**src/rtl/seven_seg_scan.sv**
```systemverilog
// Time-multiplexed driver for a 4-digit common-anode 7-segment display.
// A free-running counter picks one digit at a time; all outputs are active-low and registered.
module seven_seg_scan #(
  parameter int REFRESH_BITS = 18
) (
  input  logic        clk,
  input  logic        rst,
  input  logic [15:0] data_in,
  input  logic [3:0]  data_dp,
  output logic [6:0]  seg,
  output logic        dp,
  output logic [3:0]  an
);

  logic [REFRESH_BITS-1:0] cnt;
  logic [1:0]              sel;
  logic [3:0]              nibble;
  logic [6:0]              seg_d;

  assign sel = cnt[REFRESH_BITS-1 -: 2];

  always_comb begin
    nibble = data_in[3:0];
    case (sel)
      2'd0: nibble = data_in[3:0];
      2'd1: nibble = data_in[7:4];
      2'd2: nibble = data_in[11:8];
      2'd3: nibble = data_in[15:12];
      default: nibble = data_in[3:0];
    endcase
  end

  // Segment order {g,f,e,d,c,b,a}; a 0 lights the segment.
  always_comb begin
    seg_d = 7'b1111111;
    case (nibble)
      4'h0: seg_d = 7'b1000000;
      4'h1: seg_d = 7'b1111001;
      4'h2: seg_d = 7'b0100100;
      4'h3: seg_d = 7'b0110000;
      4'h4: seg_d = 7'b0011001;
      4'h5: seg_d = 7'b0010010;
      4'h6: seg_d = 7'b0000010;
      4'h7: seg_d = 7'b1111000;
      4'h8: seg_d = 7'b0000000;
      4'h9: seg_d = 7'b0010000;
      4'hA: seg_d = 7'b0001000;
      4'hB: seg_d = 7'b0000011;
      4'hC: seg_d = 7'b1000110;
      4'hD: seg_d = 7'b0100001;
      4'hE: seg_d = 7'b0000110;
      4'hF: seg_d = 7'b0001110;
      default: seg_d = 7'b1111111;
    endcase
  end

  always_ff @(posedge clk or negedge rst) begin
    if (!rst) begin
      cnt <= '0;
      an  <= 4'b1111;
      seg <= 7'b1111111;
      dp  <= 1'b1;
    end else begin
      cnt <= cnt + 1'b1;
      an  <= ~(4'b0001 << sel);
      seg <= seg_d;
      dp  <= data_dp[sel];
    end
  end

endmodule

```
**config.mk**
```make
export PLATFORM = asap7
export DESIGN_NAME = seven_seg_scan
export DESIGN_NICKNAME = d
export VERILOG_FILES = /design/src/rtl/seven_seg_scan.sv
export SDC_FILE = /design/constraint.sdc
export NUM_CORES = 1
export LEC_CHECK = 0
export BUFFER_PORTS_ARGS = -buffer_cell BUFx3_ASAP7_75t_R
export CAP_MARGIN = 40
export CORE_UTILIZATION = 50
export CORNER = TC
export CTS_CLUSTER_DIAMETER = 30
export DETAILED_ROUTE_END_ITERATION = 10
export GPL_ROUTABILITY_DRIVEN = 0
export PLACE_DENSITY = 0.83
export SYNTH_ARGS = -nofsm -noshare
export SYNTH_HDL_FRONTEND = slang
export SYNTH_SLANG_ARGS = --single-unit
```
**constraint.sdc**
```tcl
# times in ps, capacitances in fF
create_clock -name clk -period 273 [get_ports clk]
set_clock_uncertainty 5 [all_clocks]
set_input_delay 13.65 -clock clk [delete_from_list [all_inputs] [get_ports clk]]
set_output_delay 13.65 -clock clk [all_outputs]
set_load 10 [all_outputs]
```
==> reports/qor.yml, run 1 <==
nFillCells: 221
hpwl_um: 301
vias_per_cell: 5.65
p_int_mw: 0.143
min_period_over_period: 0.994
hold_path_class: "in -> async"
synth_warnings: 1
final_util: 0.694
numCtsBuffers: 5
power_density_nw_per_um2: 6790
ant_nets: 0
die_y_um: 8.88
register_area_um2: 11.4
syn_area_um2: 23.7
die_x_um: 8.88
seq_area_frac_synth: 0.481
crit_slowest_cell: "DFFASRHQNx1"
cts_root_buf: "BUFx2"
syn_area_per_cell_um2: 0.155
cp.required_ps: 301
drt_iter0_markers: 19
diodes: 0
startpoint_type: "register"
finalSetupViolations: 0
synth_cell_types: 29
route.detailed.drc: 0
dr_wl_m4_um: 47
fp.dieArea_um2: 78.8
drt-wirelength-per-cell_um: 1.34
grt_overflow: 0
synth_cells: 153
p_sw_mw: 0.0734
track_usage: 0.0663
synthToLayoutAreaGrowth_pct: 34.6
rsz0062_at_grt: "yes"
ir_worst_vdd_v: 0.00205
grt_first_pass_wirelength_um: 669
htreeDepth: 2
synth-main-ff-cell: "DFFASRHQNx1"
slew_viol_final: 0
clock_path_buffers: 2
preCtsSetupSlack_ps: 3.06
status: "completed"
vias: 1633
critical_path.max_stage_delay_ps: 64
p_leak_nw: 25.8
relSlewSlack: 0.550
hold_violations: 0
drt-pass1-iter-count: 4
maxCapViolations: 0
clockPowerShare: 0.362
final_layout_size_suffix_gt1_frac: 0.473
insertion_delay_ps: 50
cp_num_buf_inv: 2
multi_input_area_um2: 11.3
p_comb_frac: 0.226
endpoint_kind: "register"
finalWirelength_um: 386
worstPathCellList: "BUFx6f, INVx4, AOI211x1, NOR2x2, AND4x1, AO211x2"
synthArstFlopShare: 1.00
wl_m2_um: 141
seqPwrFrac: 0.413
start_util: 0.515
ys_ff_latch: 30
postLayoutSetupSlackWorst_ps: 1.70
critical_path_arrival_ps: 299
nets: 260
max_clock_freq_mhz: 3690
crit_fanout: 20
clock-sinks: 30
grt_max_degree: 31
routed-wl-m3_um: 185
rows: 25
power.share.switching: 0.340
worst_slew_pin_slew_ps: 144
grt_pass1_vias: 1550
pin_count: 34
critPathKind: "reg -> reg"
clk_pin_slew_worst_paths_ps: 30
cp_top_family: "simple AND/OR/NAND/NOR gates"
cts_tree: "built"
period_needed_ps: 271
port_buffers: 33
coreArea_um2: 45.9
## logic make-up after synthesis
logic type	count (synthesis)	share of synthesized area
AO/OA/AOI/OAI	32	0.174
buffers and inverters	24	0.0499
AND/OR/NAND/NOR	53	0.206
adder cells (fa/ha/maj)	1	0.00555
flip-flops	30	0.481
other	1	0.00185
XOR/XNOR	12	0.0826
## area by class of cell
class                      count  area share
clock buffer                   6      0.0169
clock inverter                 2     0.00458
inverter                      20      0.0293
multi-input combinational     98       0.356
sequential                    30       0.357
tap                           50      0.0458
tie                           30      0.0412
timing repair buffer          53       0.150
## layer usage
| layer | vias to the layer above | track usage | share of wire |
|---|---|---|---|
| M7 | - | 0 | 0 |
| M6 | 0 | 0 | 0 |
| M5 | 0 | 0.0205 | 0.028 |
| M4 | 16 | 0.0396 | 0.12 |
| M3 | 103 | 0.129 | 0.48 |
| M2 | 863 | 0.137 | 0.37 |
| M1 | 651 | - | - |
## path summary, 6_finish.rpt
path / startpoint / endpoint / slack (ps) / depth (start not counted)
min in group clk: data_dp[3] / dp / 9 / 4
min: rst / cnt[4] / 7 / 3
min reg2reg: cnt[12] / cnt[12] / 67 / 2
max: cnt[17] / seg[0] / 2 / 6
max in group asynchronous: rst / seg[3] / 182 / 3
max reg2reg: cnt[17] / seg[0] / 2 / 6
## power groups by stage
stage	combinational (mW)	clock, mW	sequential, mW
after floorplan	0.0315	0	0.0920
after global placement	0.0469	0	0.0920
after detailed placement	0.0471	0	0.0921
after CTS	0.0483	0.0798	0.0892
after global routing	0.0509	0.0843	0.0893
final	0.0488	0.0783	0.0892
## tightest hold or removal path: stages
cell   delay, ps
BUFx2         13
BUFx3         14
BUFx2         62
## cells in the final DEF (no fill, tap or decap), types with 2 or more instances in the layout
cell / count
AND2x2: 12
AND3x1: 2
AND4x1: 4
AO211x2: 2
AO21x1: 7
AOI211x1: 3
BUFx2: 8
BUFx3: 47
BUFx6f: 3
DFFASRHQNx1: 30
INVx1: 18
INVx3: 2
NAND2x1: 9
NOR2x1: 2
NOR2x2: 2
OA211x2: 8
OA21x2: 2
OAI21x1: 7
OR2x2: 7
OR3x1: 6
OR4x1: 4
TIEHIx1: 30
XNOR2x1: 2
XOR2x2: 9
## registers in the layout, summed over array words and instances (netlist names)
signal  flops
an          4
cnt        18
seg         7
dp          1
## synth_stat cells, types with 2 or more instances
cell type     n  area share
OA21x2        2      0.0086
AO211x2       2       0.020
INVx1        19       0.035
XOR2x2        9       0.061
XNOR2x1       2       0.015
DFFASRHQNx1  30        0.48
OR2x2         8       0.030
AO21x1        7       0.026
OAI21x1       7       0.035
AND3x1        2      0.0074
NAND2x1       9       0.033
AOI211x1      3       0.022
OA211x2       8       0.039
NOR2x1        4       0.015
OR3x1         6       0.022
BUFx2         4       0.012
OR4x1         4       0.017
AND4x1        4       0.017
AND2x2       13       0.048
## metrics by stage
step	total power, mW	hold slack (ps)	instances	setup TNS, ps	cell area (um^2)
floorplan	0.124	-18.0	182	-72.8	25.0
global placement	0.139	24.5	274	0	30.2
detailed placement	0.139	24.6	274	0	30.2
CTS	0.217	7.27	287	-0.249	31.4
global route	0.225	6.25	289	-22.8	31.9
finish	0.216	7.26	289	0	31.9
## timing repair
action,in CTS,in global routing
pin swaps,4,1
hold buffers,3,0
setup buffers,2,2
gates resized for setup,4,4
gates cloned,0,0
setup endpoints to repair,3,11
endpoints found under the hold margin,31,0
Note: power is estimated with default switching activity, not from simulation.
==> run 2: changes to the inputs <==
--- a/config.mk
+++ b/config.mk
@@ -6,7 +6,8 @@
 export NUM_CORES = 1
 export LEC_CHECK = 0
 export BUFFER_PORTS_ARGS = -buffer_cell BUFx3_ASAP7_75t_R
-export CAP_MARGIN = 40
+export CAP_MARGIN = 30
+export CORE_MARGIN = 0.75
 export CORE_UTILIZATION = 50
 export CORNER = TC
 export CTS_CLUSTER_DIAMETER = 30
==> reports/qor.yml, run 2 (synthesized netlist as in run 1, its figures left out) <==
nets: 263
min_period_over_period: 0.994
ir_worst_vdd_v: 0.00186
route.detailed.drc: 0
critical_path_arrival_ps: 300
final_cell_mix: "BUFx3 (50), DFFASRHQNx1 (30), TIEHIx1 (30), INVx1 (19), AND2x2 (11)"
power.share.switching: 0.343
power_density_nw_per_um2: 6770
final_layout_size_suffix_gt1_frac: 0.479
maxCapViolations: 0
final_common_cell: "BUFx3"
drt-wirelength-per-cell_um: 1.30
clk_pin_slew_worst_paths_ps: 30
worstPathCellList: "BUFx6f, INVx4, AOI211x1, NOR2x2, AND4x1, AO211x2"
p_int_mw: 0.143
largestRegisters: "cnt: 18 flops, seg: 7 flops, an: 4 flops"
port_buffers: 33
vias_per_cell: 5.61
grt_max_degree: 31
p_comb_frac: 0.228
status: "completed"
grt_pass1_vias: 1482
hold_violations: 0
critical_path.max_stage_delay_ps: 64
start_util: 0.511
fp.dieArea_um2: 70.2
numCtsBuffers: 5
clock_path_buffers: 2
diodes: 0
grt_overflow: 0
critPathKind: "reg -> reg"
max_clock_freq_mhz: 3680
hpwl_um: 292
drt_iter0_markers: 16
fin_tns_setup_ps: 0
endpoint_kind: "register"
pin_count: 34
synthToLayoutAreaGrowth_pct: 36.2
startpoint_type: "register"
crit_slowest_cell: "DFFASRHQNx1"
seqPwrFrac: 0.409
finalWirelength_um: 381
rows: 25
relSlewSlack: 0.550
largest_reg_flops: 18
slew_viol_final: 0
p_sw_mw: 0.0748
insertion_delay_ps: 51
placed_area_um2: 30.3
clockPowerShare: 0.363
p_leak_nw: 26.4
worst_slew_pin_slew_ps: 144
grt_first_pass_wirelength_um: 633
period_needed_ps: 271
crit_fanout: 20
hold_path_class: "in -> reg"
die_y_um: 8.38
finalSetupViolations: 0
track_usage: 0.0732
final_design_area_no_fill_um2: 32.2
cp.required_ps: 302
drt-pass1-iter-count: 2
clock-sinks: 30
cts_tree: "built"
die_x_um: 8.38
top_register: "cnt"
coreArea_um2: 46.3
rsz0062_at_grt: "yes"
rrSetupSlack_ps: 2
vias: 1637
ant_nets: 0
cts_root_buf: "BUFx2"
htreeDepth: 2
==> run 2: cell types whose count changed in the layout (fill, tap and decap cells not counted), sizes merged <==
cell,change
BUF,+3
==> run 2: timing repair <==
item | in CTS | in global routing
hold buffers | 3 | 0
pin swaps | 3 | 8
hold endpoints to repair | 31 | 0
setup endpoints to repair | 6 | 11
gates resized for setup | 1 | 6
setup buffers | 4 | 2
==> run 2: critical path, delay by kind of cell, from the launching register on <==
family                 cells  cell delay (ps)
AND/OR/NAND/NOR            2               72
flip-flops                 1               64
AO/OA/AOI/OAI              2               61
buffers and inverters      2               45
==> run 2: worst paths after layout <==
kind,start,end,cells past startpoint
min in group asynchronous,rst,cnt[1],3
setup reg to reg,cnt[17],seg[0],6
hold reg to reg,cnt[8],cnt[8],2
setup / recovery,cnt[17],seg[0],6
hold / removal,data_dp[3],dp,4
max in group asynchronous,rst,an[0],3
==> run 2: stage by stage <==
stage               instances  setup WS (ps)   util  power (mW)  hold slack (ps)
detailed placement        275          0.459  0.655       0.140             25.8
finish                    292           1.61  0.696       0.218             7.51
floorplan                 182          -27.2      -       0.124            -18.0
global route              292          -6.01  0.696       0.226             3.23
CTS                       290        -0.0411  0.684       0.218             5.59
global placement          275           3.20  0.655       0.139             25.6
==> run 2: layout make-up <==
cell class              count  area [um^2]
clock inverters             2        0.146
inverters                  20        0.919
fillers                   222         14.1
multi-input cells          98         11.4
tie cells                  30         1.31
clock buffers               6        0.539
well taps                  50         1.46
repair buffers             56         5.03
flip-flops and latches     30         11.4
==> run 2: metal layers <==
metal	share of wire	track usage	routed length [um]	vias to the layer above
M5	0.045	0.0379	17	0
M3	0.50	0.140	189	83
M4	0.071	0.0265	27	16
M1	-	-	-	656
M6	0	0	0	0
M2	0.38	0.157	146	882
M7	0	0	0	-
==> run 2: power by group through the flow <==
stage	combinational, mW	sequential [mW]	clock [mW]
CTS	0.0483	0.0892	0.0807
floorplan	0.0315	0.0920	0
detailed placement	0.0475	0.0921	0
global route	0.0519	0.0893	0.0851
global placement	0.0472	0.0921	0
finish	0.0498	0.0892	0.0793
==> run 3: changes to the inputs <==
--- a/config.mk
+++ b/config.mk
@@ -5,6 +5,7 @@
 export SDC_FILE = /design/constraint.sdc
 export NUM_CORES = 1
 export LEC_CHECK = 0
+export ABC_AREA = 1
 export BUFFER_PORTS_ARGS = -buffer_cell BUFx3_ASAP7_75t_R
 export CAP_MARGIN = 30
 export CORE_MARGIN = 0.75
@@ -13,7 +14,7 @@
 export CTS_CLUSTER_DIAMETER = 30
 export DETAILED_ROUTE_END_ITERATION = 10
 export GPL_ROUTABILITY_DRIVEN = 0
-export PLACE_DENSITY = 0.83
+export PLACE_DENSITY = 0.82
 export SYNTH_ARGS = -nofsm -noshare
 export SYNTH_HDL_FRONTEND = slang
 export SYNTH_SLANG_ARGS = --single-unit
==> reports/qor.yml, run 3 <==
vias_per_cell: 5.18
relSlewSlack: 0.540
final_layout_size_suffix_gt1_frac: 0.404
crit_slowest_cell: "DFFASRHQNx1"
synth_cell_types: 30
numCtsBuffers: 5
drt-pass1-iter-count: 3
p_leak_nw: 28.4
power_density_nw_per_um2: 6210
finalSetupViolations: 2
final_cell_mix: "BUFx3 (45), INVx1 (33), DFFASRHQNx1 (30), TIEHIx1 (30), NAND2x1 (16)"
yosysMostFrequentCell: "INVx1"
worstPathCellList: "BUFx6f, NOR2x2, NAND2x2, NAND2x2, NOR2x2, NAND2x2, NOR2x1, OAI21x1, NAND2x1"
synth-main-ff-cell: "DFFASRHQNx1"
grt_pass1_vias: 1687
critical_path_arrival_ps: 301
period_needed_ps: 274
synthToLayoutAreaGrowth_pct: 27.2
finalWirelength_um: 397
grt_max_degree: 31
crit_fanout: 8
top_register: "cnt"
ant_nets: 0
seq_area_frac_synth: 0.411
ys_ff_latch: 30
insertion_delay_ps: 50
rsz0062_at_grt: "yes"
start_util: 0.514
route.detailed.drc: 0
vias: 1688
nets: 293
die_y_um: 8.94
fin_tns_setup_ps: -0.895
cts_root_buf: "BUFx2"
postLayoutSetupSlackWorst_ps: -0.561
synth.area.top_cells: "DFFASRHQNx1 (41%), XOR2x2 (6.9%), INVx1 (5.2%)"
startpoint_type: "register"
diodes: 0
worst_slew_pin_slew_ps: 147
maxCapViolations: 0
yosys.area.top_type_share: 0.411
hold_path_class: "in -> async"
die_x_um: 8.94
violations: "setup timing"
largest_reg_flops: 18
clk_pin_slew_worst_paths_ps: 30
track_usage: 0.0678
clock_path_buffers: 2
drt_iter0_markers: 24
largestRegisters: "cnt: 18 flops, seg: 7 flops, an: 4 flops"
coreArea_um2: 53.9
slew_viol_final: 0
max_clock_freq_mhz: 3660
clock-sinks: 30
ir_worst_vdd_v: 0.00148
syn_area_per_cell_um2: 0.150
hold_violations: 0
synth_top_area_cell: "DFFASRHQNx1"
syn_area_um2: 27.7
hpwl_um: 314
synth_cells: 185
grt_overflow: 0
critical_path.max_stage_delay_ps: 72
grt_first_pass_wirelength_um: 685
cts_tree: "built"
cp.required_ps: 300
synth_warnings: 1
critPathKind: "reg -> reg"
port_buffers: 33
synthArstFlopShare: 1.00
pin_count: 34
htreeDepth: 2
synth_common_cells: "INVx1 (33), DFFASRHQNx1 (30), NAND2x1 (16), NOR2x1 (14), XOR2x2 (12)"
fp.dieArea_um2: 80.0
final_common_cell: "BUFx3"
status: "finished, violations left"
crit_top_cell: "NAND2x2"
endpoint_kind: "register"
min_period_over_period: 1.00
whs_ps: 6.41
rows: 27
drt-wirelength-per-cell_um: 1.22
-- run 3: cell types whose count changed after synthesis, moves of 5 or more --
cell	before	now
OR2x2	8	0
NOR2x1	4	14
OA211x2	8	0
AND3x1	2	8
NAND3x1	0	9
INVx1	19	33
NAND2x1	9	16
AO21x1	7	2
OR3x1	6	0
NAND2x2	0	8
-- run 3: final timing paths --
kind                            cells past startpoint  slack (ps)     end       start
worst max register to register                      9        -0.6  seg[0]     cnt[17]
worst min-delay path                                3           6  cnt[5]         rst
worst max-delay path                                9        -0.6  seg[0]     cnt[17]
max in group asynchronous                           3         182   an[3]         rst
worst min register to register                      0          48  cnt[0]      cnt[0]
min in group clk                                    4          12      dp  data_dp[2]
-- run 3: layer usage --
| metal | wire length (um) | GRT usage | part of all wire | vias to the layer above |
|---|---|---|---|---|
| M1 | - | - | - | 700 |
| M2 | 154 | 0.141 | 0.39 | 897 |
| M3 | 199 | 0.137 | 0.50 | 71 |
| M4 | 27 | 0.0257 | 0.068 | 20 |
| M5 | 16 | 0.0286 | 0.040 | 0 |
| M6 | 0 | 0 | 0 | 0 |
| M7 | 0 | 0 | 0 | - |
-- run 3: area by class of cell --
cell class / instances / area, um^2
Fill cell: 292 / 18.7
Multi-Input combinational cell: 110 / 13.4
Sequential cell: 30 / 11.4
Timing Repair Buffer: 56 / 5.10
Inverter: 38 / 1.79
Tap cell: 54 / 1.57
Tie cell: 30 / 1.31
Clock buffer: 6 / 0.539
Clock inverter: 2 / 0.146
-- run 3: repair_timing --
| item | 4_1_cts | 5_1_grt |
|---|---|---|
| hold buffers | 6 | 0 |
| endpoints found under the setup margin | 7 | 7 |
| gates resized for setup | 2 | 2 |
| setup buffers | 8 | 2 |
| pin swaps | 7 | 9 |
| hold endpoints to repair | 31 | 0 |
-- run 3: critical path: cells and delay by family, from the launching register on --
family,cells,cell delay (ps)
and+or+nand+nor,7,133
DFF,1,72
buffers and inverters,1,28
AOI/OAI and AO/OA,1,14
-- run 3: logic make-up (layout without fill, tap and decap cells) --
group	count (synthesis)	in the layout	synth area share
AOI/OAI and AO/OA	19	19	0.0811
xor gates and xnor gates	14	14	0.0811
buffers and inverters	44	102	0.105
DFF	30	30	0.411
other	1	30	0.00158
and+or+nand+nor	77	77	0.321
-- run 3: stage by stage --
| step | util | instance area, um^2 | instances | power (mW) | setup slack, ps |
|---|---|---|---|---|---|
| after global placement | 0.613 | 33.1 | 302 | 0.140 | -0.421 |
| after CTS | 0.649 | 35.0 | 324 | 0.219 | -0.806 |
| after floorplan | - | 29.0 | 214 | 0.123 | 7.90 |
| final | 0.653 | 35.2 | 326 | 0.219 | -0.561 |
| after detailed placement | 0.613 | 33.1 | 302 | 0.140 | -5.80 |
| after global routing | 0.653 | 35.2 | 326 | 0.226 | -15.2 |
-- run 3: where the power goes --
part / switching, mW / internal, mW
Combinational: 0.0318 / 0.0182
Sequential: 0.000742 / 0.0884
Clock: 0.0457 / 0.0338
Total: 0.0783 / 0.140
